--- config.mk ---
export PLATFORM = asap7
export DESIGN_NAME = axil_reg_slave
export DESIGN_NICKNAME = d
export VERILOG_FILES = /design/src/rtl/axil_reg_slave.sv
export SDC_FILE = /design/constraint.sdc
export NUM_CORES = 1
export LEC_CHECK = 0
export ABC_AREA = 1
export BUFFER_PORTS_ARGS = -buffer_cell BUFx4_ASAP7_75t_R
export CORE_UTILIZATION = 35
export CORNER = WC
export CTS_CLUSTER_SIZE = 20
export DETAILED_ROUTE_END_ITERATION = 6
export PLACE_DENSITY_LB_ADDON = 0.15
export SETUP_SLACK_MARGIN = 50.0
export SYNTH_ARGS = -nofsm -noshare
export SYNTH_HDL_FRONTEND = slang
export SYNTH_SLANG_ARGS = --single-unit
--- constraint.sdc ---
# times in ps, capacitances in fF
create_clock -name clk -period 310 [get_ports clk]
set_input_delay 62 -clock clk [delete_from_list [all_inputs] [get_ports clk]]
set_output_delay 62 -clock clk [all_outputs]
set_load 2 [all_outputs]
--- src/rtl/axil_reg_slave.sv ---
// ---------------------------------------------------------------------------
// axil_reg_slave
//   AXI4-Lite slave that turns bus transactions into a simple register-side
//   strobe interface. Writes and reads run on independent FSMs, each with a
//   single transaction outstanding.
//
// Ports
//   clk, rst_n                       clock, async active-low reset
//   s_aw*/s_w*/s_b*                  AXI4-Lite write address/data/response
//   s_ar*/s_r*                       AXI4-Lite read address/data
//   address, write_en,               register-side write strobe; write_en
//   write_data, write_strb           pulses one cycle for in-range writes
//   rd_address, rd_data              register-side read; rd_data is sampled
//                                    one cycle after the AR handshake
// ---------------------------------------------------------------------------
module axil_reg_slave #(
    parameter int unsigned OFFSET        = 0,
    parameter int unsigned ADDRESS_STEP  = 4,
    parameter int unsigned NUM_ADDRESSES = 32
) (
    input  logic        clk,
    input  logic        rst_n,
    // write address / data
    input  logic [31:0] s_awaddr,
    input  logic        s_awvalid,
    output logic        s_awready,
    input  logic [31:0] s_wdata,
    input  logic [3:0]  s_wstrb,
    input  logic        s_wvalid,
    output logic        s_wready,
    // write response
    output logic [1:0]  s_bresp,
    output logic        s_bvalid,
    input  logic        s_bready,
    // read
    input  logic [31:0] s_araddr,
    input  logic        s_arvalid,
    output logic        s_arready,
    output logic [31:0] s_rdata,
    output logic [1:0]  s_rresp,
    output logic        s_rvalid,
    input  logic        s_rready,
    // register side
    output logic [31:0] address,
    output logic        write_en,
    output logic [31:0] write_data,
    output logic [3:0]  write_strb,
    output logic [31:0] rd_address,
    input  logic [31:0] rd_data
);

    localparam logic [31:0] C_OFFSET = 32'(OFFSET);
    localparam logic [31:0] C_SPAN   = 32'(NUM_ADDRESSES * ADDRESS_STEP);
    localparam logic [31:0] C_STEP   = 32'(ADDRESS_STEP);
    localparam logic [1:0]  C_OKAY   = 2'b00;
    localparam logic [1:0]  C_SLVERR = 2'b10;

    // Range check done as a 33-bit subtraction: the borrow bit flags
    // addr < OFFSET, and comparing the offset against the span avoids any
    // overflow of OFFSET + span near the top of the address space.
    function automatic logic f_in_range(input logic [31:0] a);
        logic [32:0] diff;
        diff = {1'b0, a} - {1'b0, C_OFFSET};
        return !diff[32] && (diff[31:0] < C_SPAN) && ((diff[31:0] % C_STEP) == 32'd0);
    endfunction

    // -----------------------------------------------------------------------
    // Write path
    // -----------------------------------------------------------------------
    typedef enum logic [2:0] {
        W_IDLE, W_NEED_DATA, W_NEED_ADDR, W_EXEC, W_RESP
    } wstate_t;

    wstate_t     r_wstate, w_wnext;
    logic [31:0] r_address;
    logic [31:0] r_write_data;
    logic [3:0]  r_write_strb;
    logic [1:0]  r_bresp;
    logic        w_aw_hs, w_w_hs, w_wr_in_range;

    assign w_aw_hs       = s_awvalid && s_awready;
    assign w_w_hs        = s_wvalid && s_wready;
    assign w_wr_in_range = f_in_range(r_address);

    always_ff @(posedge clk or negedge rst_n) begin
        if (!rst_n) r_wstate <= W_IDLE;
        else        r_wstate <= w_wnext;
    end

    always_comb begin
        w_wnext   = r_wstate;
        s_awready = 1'b0;
        s_wready  = 1'b0;
        write_en  = 1'b0;
        s_bvalid  = 1'b0;
        case (r_wstate)
            W_IDLE: begin
                s_awready = 1'b1;
                s_wready  = 1'b1;
                if (s_awvalid && s_wvalid) w_wnext = W_EXEC;
                else if (s_awvalid)        w_wnext = W_NEED_DATA;
                else if (s_wvalid)         w_wnext = W_NEED_ADDR;
            end
            W_NEED_DATA: begin
                s_wready = 1'b1;
                if (s_wvalid) w_wnext = W_EXEC;
            end
            W_NEED_ADDR: begin
                s_awready = 1'b1;
                if (s_awvalid) w_wnext = W_EXEC;
            end
            W_EXEC: begin
                write_en = w_wr_in_range;
                w_wnext  = W_RESP;
            end
            W_RESP: begin
                s_bvalid = 1'b1;
                if (s_bready) w_wnext = W_IDLE;
            end
            default: w_wnext = W_IDLE;
        endcase
    end

    // Captured address/data double as the register-side outputs; they hold
    // their last value outside W_EXEC since write_en qualifies them.
    always_ff @(posedge clk or negedge rst_n) begin
        if (!rst_n) begin
            r_address    <= '0;
            r_write_data <= '0;
            r_write_strb <= '0;
            r_bresp      <= C_OKAY;
        end else begin
            if (w_aw_hs) r_address <= s_awaddr;
            if (w_w_hs) begin
                r_write_data <= s_wdata;
                r_write_strb <= s_wstrb;
            end
            if (r_wstate == W_EXEC) r_bresp <= w_wr_in_range ? C_OKAY : C_SLVERR;
        end
    end

    assign address    = r_address;
    assign write_data = r_write_data;
    assign write_strb = r_write_strb;
    assign s_bresp    = r_bresp;

    // -----------------------------------------------------------------------
    // Read path
    // -----------------------------------------------------------------------
    typedef enum logic [1:0] {
        R_IDLE, R_FETCH, R_RESP
    } rstate_t;

    rstate_t     r_rstate, w_rnext;
    logic [31:0] r_rd_address;
    logic [31:0] r_rdata;
    logic [1:0]  r_rresp;
    logic        w_ar_hs, w_rd_in_range;

    assign w_ar_hs       = s_arvalid && s_arready;
    assign w_rd_in_range = f_in_range(r_rd_address);

    always_ff @(posedge clk or negedge rst_n) begin
        if (!rst_n) r_rstate <= R_IDLE;
        else        r_rstate <= w_rnext;
    end

    always_comb begin
        w_rnext   = r_rstate;
        s_arready = 1'b0;
        s_rvalid  = 1'b0;
        case (r_rstate)
            R_IDLE: begin
                s_arready = 1'b1;
                if (s_arvalid) w_rnext = R_FETCH;
            end
            R_FETCH: w_rnext = R_RESP;
            R_RESP: begin
                s_rvalid = 1'b1;
                if (s_rready) w_rnext = R_IDLE;
            end
            default: w_rnext = R_IDLE;
        endcase
    end

    // Read data is registered in R_FETCH so it stays stable through R_RESP
    // regardless of what rd_data does afterwards.
    always_ff @(posedge clk or negedge rst_n) begin
        if (!rst_n) begin
            r_rd_address <= '0;
            r_rdata      <= '0;
            r_rresp      <= C_OKAY;
        end else begin
            if (w_ar_hs) r_rd_address <= s_araddr;
            if (r_rstate == R_FETCH) begin
                r_rdata <= w_rd_in_range ? rd_data : 32'h0;
                r_rresp <= w_rd_in_range ? C_OKAY : C_SLVERR;
            end
        end
    end

    assign rd_address = r_rd_address;
    assign s_rdata    = r_rdata;
    assign s_rresp    = r_rresp;

endmodule

==> results of run 1 <==
[flip-flops by register name, summed over array words and instances, names as in the netlist]
name        count
s_bresp         1
r_rstate        2
address        32
s_rdata        32
rd_address     32
write_data     32
r_wstate        3
s_rresp         1
write_strb      4
[synth_stat cells]
master       number
AND2x2            6
AND2x4            1
AND3x1            2
AND3x4            3
AND4x1            6
AO21x1          135
AOI21x1           4
BUFx12f          13
BUFx2             9
BUFx3             9
BUFx4f            2
BUFx6f            7
DFFASRHQNx1     139
INVx1           142
NAND2x1          45
NAND2x2          16
NAND3x1           4
NOR2x1          107
NOR2x2            8
NOR3x1            1
OA22x2            2
OAI21x1          35
TIEHIx1           1
TIELOx1           1
[power by group through the flow]
stage	Sequential [mW]	Combinational [mW]	Clock (mW)
after global placement	0.741	1.29	0
after detailed placement	0.743	1.30	0
after CTS	0.689	1.81	0.395
final	0.685	1.97	0.391
after global routing	0.695	2.05	0.411
after floorplan	0.771	0.830	0
[metrics by stage]
step / utilization, % / hold slack, ps / power, mW / TNS, ps
floorplan: - / 33.8 / 1.60 / -292
global placement: 51.7 / 74.6 / 2.03 / -1012
detailed placement: 51.7 / 75.0 / 2.04 / -1263
CTS: 64.3 / 0.588 / 2.89 / -9117
global route: 68.0 / -0.0793 / 3.16 / -12877
finish: 68.0 / 5.06 / 3.05 / -10072
[worst max-delay path, stage by stage (launching register included)]
cell         delay (ps)
DFFASRHQNx1         116
INVx4                20
AND3x4               42
NAND2x2              13
NOR2x1               18
AND2x2               34
BUFx6f               24
[layer usage]
layer	global-route usage (%)	vias to the layer above
M1	-	3728
M2	19.9	5008
M3	19.4	654
M4	3.22	157
M5	3.65	2
M6	0.621	0
M7	0	-
[layout make-up]
| class | count | area, µm² |
|---|---|---|
| Sequential cell | 139 | 52.7 |
| Clock buffer | 20 | 3.72 |
| Timing Repair Buffer | 750 | 76.2 |
| Fill cell | 1422 | 90.8 |
| Multi-Input combinational cell | 379 | 42.2 |
| Inverter | 142 | 7.14 |
| Clock inverter | 11 | 1.28 |
| Tie cell | 141 | 6.17 |
| Tap cell | 124 | 3.62 |
[what timing repair did]
item / in CTS / in global routing
pin swaps: 52 / 33
hold buffers: 138 / 30
hold endpoints to repair: 169 / 30
gates resized for setup: 451 / 80
setup buffers: 122 / 62
cloned: 13 / 7
setup endpoints to repair: 277 / 278
[kinds of logic after synthesis]
family	after synthesis	share of synthesized area (%)
AO/OA/AOI/OAI	176	16.4
buffers and inverters	182	12.1
flip-flops	139	52.0
other	2	0.0863
AND/OR/NAND/NOR	199	19.4
[worst min path at each step]
| stage | depth (start not counted) | endpoint | startpoint |
|---|---|---|---|
| detailed placement | 1 | rd_address[31]$_DFFE_PN0P_ | rst_n |
| CTS | 3 | address[2]$_DFFE_PN0P_ | s_awaddr[2] |
| floorplan | 0 | address[0]$_DFFE_PN0P_ | rst_n |
| global placement | 1 | rd_address[31]$_DFFE_PN0P_ | rst_n |
| global route | 3 | write_data[12]$_DFFE_PN0P_ | s_wdata[12] |
| finish | 4 | r_rstate[1]$_DFFE_PN0P_ | s_rready |
==> results.toml, run 1 <==
[yosys]
ys_types = 24
syn_area_um2 = 101
synth_area_leaders = "DFFASRHQNx1, AO21x1, NOR2x1"
synth_top_cell_by_area = "DFFASRHQNx1"
yosys.area.top_type_share_pct = 52.0
yosys_warnings = 1
seq_area_frac_synth_pct = 52.0
syn_area_per_cell_um2 = 0.145
netlist_instances = 698
yosys_register_bits = 139

[floorplanning]
die-area_um2 = 362
initial_utilization_pct = 35.7
die_w_um = 19.0
ios = 281
die_h_um = 19.0
core_um2 = 284
core.rowCount = 62

[cells_and_area]
area_delta_synth_final_pct = 90.3
drive_above_1_share_pct = 60.7
layout.nets = 1709
instances_no_fill = 1706
final_area_um2 = 193
antenna_cells = 0
layout_common_cells = "BUFx2, BUFx6f, BUFx4, DFFASRHQNx1, TIEHIx1"
final_common_cell = "BUFx2"

[clocking]
clock_sinks = 139
cts_buffer_depth = 2
clkTransAtPathRegs_ps = 25
htree_levels = 4
clkLatencyLatePin_ps = 124
cts_made_buffers = 17
cts_tree = "done"
cts_root_buf = "BUFx4"

[detailed_routing]
ant_nets = 0
wirelength_m2_um = 1030
route.m4.wl_um = 305
num_vias = 9549
wl_um = 2960
first_pass_iters = 3
drc_errors = 0
vias_per_cell = 5.60
top_layer = "M6"
drt_iter0_markers = 146
wl_per_cell_um = 1.73
wl_m3_um = 1460

[status]
violations = "negative setup slack"
outcome = "finished with violations"

[sta]
post-route-period-util_pct = 146
timing.final.hold_violations = 0
slew-limit-headroom_pct = 24.6
worst_slack_ps = -141
drv_slew = 0
rsz0062_at_grt = "true"
period_needed_ps = 451
tightestPinTransition_ps = 241
clock.fmax_mhz = 2220
skew_ps = 8.83
finalSetupViolCount = 275

[setup_path]
r2r-start = "r_wstate[1]$_DFFE_PN0P_"
rr_endpoint = "write_data[27]$_DFFE_PN0P_"
cp.required_ps = 248
rrSetupSlack_ps = -48
crit_arrival_ps = 389
r2r_cells = 6
worstPathMaxFanout = 3
endpoint = "write_en"
endpoint_kind = "output pin"
start_kind = "register"
path_class = "register to output pin"
crit_start = "r_wstate[1]$_DFFE_PN0P_"

[power_and_ir_drop]
switching_share_pct = 36.4
p_per_area_nw_per_um2 = 15800
switchingPower_mw = 1.11
p_int_mw = 1.94
p_clk_share_pct = 12.8
sequentialPowerShare_pct = 22.4
combPwrFrac_pct = 64.7
leakagePower_nw = 2580
ir_drop_v = 0.00750

[grt]
grt_pass1_vias = 9264
grt_max_degree = 35
grt_pass1_wl_um = 4450
grt_overflow = 0
track_usage_pct = 9.48

[placed_design]
place_ws_ps = -28.3
portBuffers = 278
place_hpwl_um = 1890
place.gp.congestion = 0.532
placed_cells = 1303
placedInstanceArea_um2 = 147

[flow_run]
maxCapViolations = 0

[min_path]
worstHoldPathType = "input port to register"
No activity file was read; power rests on OpenSTA's default activity.
==> inputs of run 2 (changes only) <==
==> constraint.sdc (replaced) <==
# times in ps, capacitances in fF
create_clock -name clk -period 436 [get_ports clk]
set_input_delay 87.2 -clock clk [delete_from_list [all_inputs] [get_ports clk]]
set_output_delay 87.2 -clock clk [all_outputs]
set_load 2 [all_outputs]
==> run 2 against run 1 <==
The flow finishes with violations (negative hold slack, negative setup slack). Clock power down 30%. First-iteration DRC count increased by 17%. Utilization fell by 12 points. Combinational power is 51% lower. Final cell count fell by 14%. Count of clock-buffer cells in the layout fell by 2. Die area did not move. Critical path type unchanged. Routed wire length down 17%.
==> results.toml, run 2 (same netlist as run 1, synthesis figures left out) <==
[status]
outcome = "finished with violations"
violations = "negative hold slack, negative setup slack"

[grt]
track_usage_pct = 8.15
grt_max_degree = 67
grt_pass1_vias = 7403
grt_pass1_wl_um = 3760
grt_overflow = 0

[cells_and_area]
seq_area_um2 = 52.7
area_delta_synth_final_pct = 56.6
fillers = 1542
drive_above_1_share_pct = 44.5
final_util_pct = 55.9
antenna_cells = 0
layout.nets = 1464
layout_common_cells = "BUFx4, BUFx2, DFFASRHQNx1, TIEHIx1, AO21x1"
multiInputGateArea_um2 = 36.4
final_common_cell = "BUFx4"

[clocking]
cts_buffer_depth = 2
cts_made_buffers = 17
clkTransAtPathRegs_ps = 25
cts_root_buf = "BUFx4"
cts_tree = "done"
htree_levels = 4
clock_sinks = 139
clkLatencyLatePin_ps = 126

[sta]
period_needed_ps = 478
drv_slew = 0
rsz0062_at_grt = "true"
skew_ps = 10.8
finalSetupViolCount = 4
clock.fmax_mhz = 2090
timing.final.hold_violations = 1
post-route-period-util_pct = 110
tightestPinTransition_ps = 235
slew-limit-headroom_pct = 26.6
holdWs_ps = -3.45
worst_slack_ps = -41.7

[detailed_routing]
drt_iter0_markers = 171
wl_per_cell_um = 1.68
drc_errors = 0
ant_nets = 0
vias_per_cell = 5.55
num_vias = 8098
wl_um = 2460
first_pass_iters = 4

[power_and_ir_drop]
finalPower_mw = 1.74
ir_drop_v = 0.00455
leakagePower_nw = 1830
p_per_area_nw_per_um2 = 10900

[setup_path]
crit_arrival_ps = 391
path_class = "register to output pin"
cp.required_ps = 349
start_kind = "register"
endpoint_kind = "output pin"
worstPathMaxFanout = 2

[placed_design]
place.gp.congestion = 0.560
place_hpwl_um = 1780
place_ws_ps = 49.8
portBuffers = 278

[floorplanning]
die-area_um2 = 362
die_h_um = 19.0
core.rowCount = 62
core_um2 = 284
ios = 281
initial_utilization_pct = 35.7
die_w_um = 19.0

[min_path]
worstHoldPathType = "input port to async pin"

[flow_run]
maxCapViolations = 0
run 2: changes by cell type in the layout (fill, tap and decap cells not counted), sizes merged:
| cell | change |
|---|---|
| CKINVDC | -1 |
| INV | +2 |
| BUF | -243 |
| AND3 | -4 |
run 2: final timing paths:
path,start,endpoint,slack [ps],depth (start not counted)
min in group clk,s_wdata[4],write_data[4]$_DFFE_PN0P_,7,2
max in group asynchronous,rst_n,rd_address[8]$_DFFE_PN0P_,295,3
worst min-delay path,rst_n,address[7]$_DFFE_PN0P_,-3,2
worst max-delay path,r_wstate[0]$_DFFE_PN0P_,write_en,-42,6
worst max register to register,r_wstate[2]$_DFFE_PN0P_,address[6]$_DFFE_PN0P_,57,6
worst min register to register,s_rdata[18]$_DFFE_PN0P_,s_rdata[18]$_DFFE_PN0P_,101,2
run 2: through the flow:
stage	instance area, µm²	instances	TNS, ps
floorplan	107	837	0
global placement	136	1221	0
detailed placement	136	1221	0
CTS	148	1332	-152
global route	159	1460	-205
finish	159	1460	-134
run 2: worst max-delay path: stages, from the launching register on:
cell         delay, ps
DFFASRHQNx1         93
INVx1               28
AND3x2              49
NAND2x1             17
NOR2x1              18
AND2x2              33
BUFx6f              25
run 2: routing by layer:
layer / vias to the layer above / global-route usage [%] / wire [µm]
M7: - / 0 / 0
M6: 0 / 0 / 0
M5: 0 / 3.87 / 146
M4: 155 / 4.79 / 286
M3: 477 / 14.2 / 1080
M2: 4234 / 17.9 / 944
M1: 3232 / - / -
run 2: area by class of cell:
cell class,count,share of cell area [%]
Clock buffer,18,2.25
Clock inverter,12,0.716
Inverter,142,4.08
Multi-Input combinational cell,375,22.9
Sequential cell,139,33.2
Tap cell,124,2.28
Tie cell,141,3.88
Timing Repair Buffer,509,30.7
run 2: report_power, final:
group	internal (mW)	switching, mW
combinational	0.526	0.435
clock	0.146	0.128
sequential	0.424	0.0755
run 2: timing repair:
item | in CTS | in global routing
endpoints found under the hold margin | 74 | 91
hold buffers | 14 | 91
endpoints found under the setup margin | 36 | 123
setup buffers | 67 | 37
gates resized for setup | 59 | 77
pin swaps | 4 | 3
==> inputs of run 3 (changes only) <==
--- a/config.mk
+++ b/config.mk
@@ -6,7 +6,7 @@
 export NUM_CORES = 1
 export LEC_CHECK = 0
 export ABC_AREA = 1
-export BUFFER_PORTS_ARGS = -buffer_cell BUFx4_ASAP7_75t_R
+export BUFFER_PORTS_ARGS = -buffer_cell BUFx2_ASAP7_75t_R
 export CORE_UTILIZATION = 35
 export CORNER = WC
 export CTS_CLUSTER_SIZE = 20
==> run 3 against run 2 <==
Critical path depth did not move. The run ends with negative setup slack unresolved. First-iteration DRC count increased by 0.58%. Utilization is 1.6 points higher.
==> results.toml, run 3 (same netlist as run 1, synthesis figures left out) <==
[power_and_ir_drop]
finalPower_mw = 1.84
p_per_area_nw_per_um2 = 11300
leakagePower_nw = 1850
ir_drop_v = 0.00429

[cells_and_area]
seq_area_um2 = 52.7
drive_above_1_share_pct = 51.1
final_common_cell = "BUFx2"
multiInputGateArea_um2 = 39.5
final_util_pct = 57.5
area_delta_synth_final_pct = 61.0
layout_common_cells = "BUFx2, DFFASRHQNx1, TIEHIx1, AO21x1, INVx1"
layout.nets = 1545
fillers = 1563
antenna_cells = 0

[grt]
grt_pass1_wl_um = 3950
grtUsagem3_pct = 15.8
use_m2_pct = 18.5
grt_pass1_vias = 8071
track_usage_pct = 8.47
grt_max_degree = 66
grt.busiest_layer = "M2"
grtUsagem4_pct = 4.29
grt_overflow = 0

[placed_design]
place.gp.congestion = 0.553
place_hpwl_um = 1780
portBuffers = 278

[setup_path]
path_class = "register to output pin"
endpoint_kind = "output pin"
cp.required_ps = 349
rr_endpoint = "write_data[31]$_DFFE_PN0P_"
r2r-start = "r_wstate[1]$_DFFE_PN0P_"
crit_arrival_ps = 379
start_kind = "register"
worstPathMaxFanout = 2
rrSetupSlack_ps = 44
r2r_cells = 8

[sta]
slew-limit-headroom_pct = 32.8
worst_slack_ps = -30.6
timing.final.hold_violations = 0
setup_tns_ps = -72.2
rsz0062_at_grt = "true"
holdWs_ps = 15.0
skew_ps = 9.23
drv_slew = 0
tightestPinTransition_ps = 215
post-route-period-util_pct = 107
finalSetupViolCount = 4
period_needed_ps = 467
clock.fmax_mhz = 2140

[detailed_routing]
wl_um = 2700
drt_iter0_markers = 172
ant_nets = 0
num_vias = 8719
drc_errors = 0
wl_per_cell_um = 1.75
vias_per_cell = 5.65
first_pass_iters = 3

[clocking]
cts_buffer_depth = 2
clkTransAtPathRegs_ps = 22
cts_made_buffers = 17
cts_root_buf = "BUFx4"
clock_sinks = 139
cts_tree = "done"
htree_levels = 4
clkLatencyLatePin_ps = 125

[floorplanning]
die_h_um = 19.0
ios = 281
core_um2 = 284
die-area_um2 = 362
die_w_um = 19.0
initial_utilization_pct = 35.7
core.rowCount = 62

[min_path]
hold-path-endpoint = "r_wstate[2]$_DFFE_PN0P_"
hold_path.startpoint = "s_bready"
min_path_cells = 3
worstHoldPathType = "input port to register"

[status]
outcome = "finished with violations"
violations = "negative setup slack"

[flow_run]
maxCapViolations = 0
==> run 3: cell types whose count changed in the layout (fill, tap and decap cells not counted), moves of 6 or more <==
cell | previous run | this run
BUFx6f | 42 | 48
BUFx12f | 3 | 11
NOR2x1 | 106 | 69
BUFx2 | 177 | 452
BUFx4 | 229 | 2
BUFx4f | 15 | 3
BUFx3 | 42 | 71
INVx2 | 18 | 26
INVx1 | 124 | 116
NOR2x2 | 9 | 46
==> run 3: power breakdown <==
group	switching [mW]	leakage (nW)	internal [mW]
sequential	0.0814	307	0.424
clock	0.120	104	0.177
combinational	0.485	1440	0.553
total	0.686	1850	1.15
==> run 3: how the worst max path moves through the flow <==
stage / startpoint / to / slack [ps] / cells after the start
after CTS: r_wstate[0]$_DFFE_PN0P_ / write_en / -34 / 6
after detailed placement: r_wstate[1]$_DFFE_PN0P_ / write_en / 55 / 6
after floorplan: r_wstate[1]$_DFFE_PN0P_ / write_en / 62 / 6
after global routing: r_wstate[0]$_DFFE_PN0P_ / write_en / -52 / 6
after global placement: r_wstate[1]$_DFFE_PN0P_ / write_en / 55 / 6
final: r_wstate[0]$_DFFE_PN0P_ / write_en / -31 / 6
==> run 3: cell type report <==
type                    count  area share [%]
multi-input cells         380            24.2
inverters                 142            4.04
clock inverters             7           0.384
well taps                 124            2.21
repair buffers            585            30.3
tie cells                 141            3.78
flip-flops and latches    139            32.3
clock buffers              24            2.82
==> run 3: metrics by stage <==
step	cells	worst slack, ps	instance area, µm²
after floorplan	837	62.3	107
after global placement	1221	54.8	128
after detailed placement	1221	54.5	128
after CTS	1465	-33.6	154
after global routing	1542	-52.4	163
final	1542	-30.6	163
==> run 3: what timing repair did <==
item	4_1_cts	5_1_grt
gates resized for setup	139	88
endpoints found under the setup margin	31	140
hold buffers	135	1
cloned	1	12
pin swaps	9	13
setup buffers	77	64
endpoints found under the hold margin	193	2
==> run 3: routing by layer <==
metal,wire (µm),part of all wire (%)
M2,1010,37
M3,1260,47
M4,294,11
M5,136,5.0
M6,0,0
M7,0,0
==> run 3: worst max-delay path: stages, from the launching register on <==
cell and delay (ps):
DFFASRHQNx1 100, INVx2 22, AND3x4 44, NAND2x2 13, NOR2x1 17, AND2x2 34
BUFx6f 25
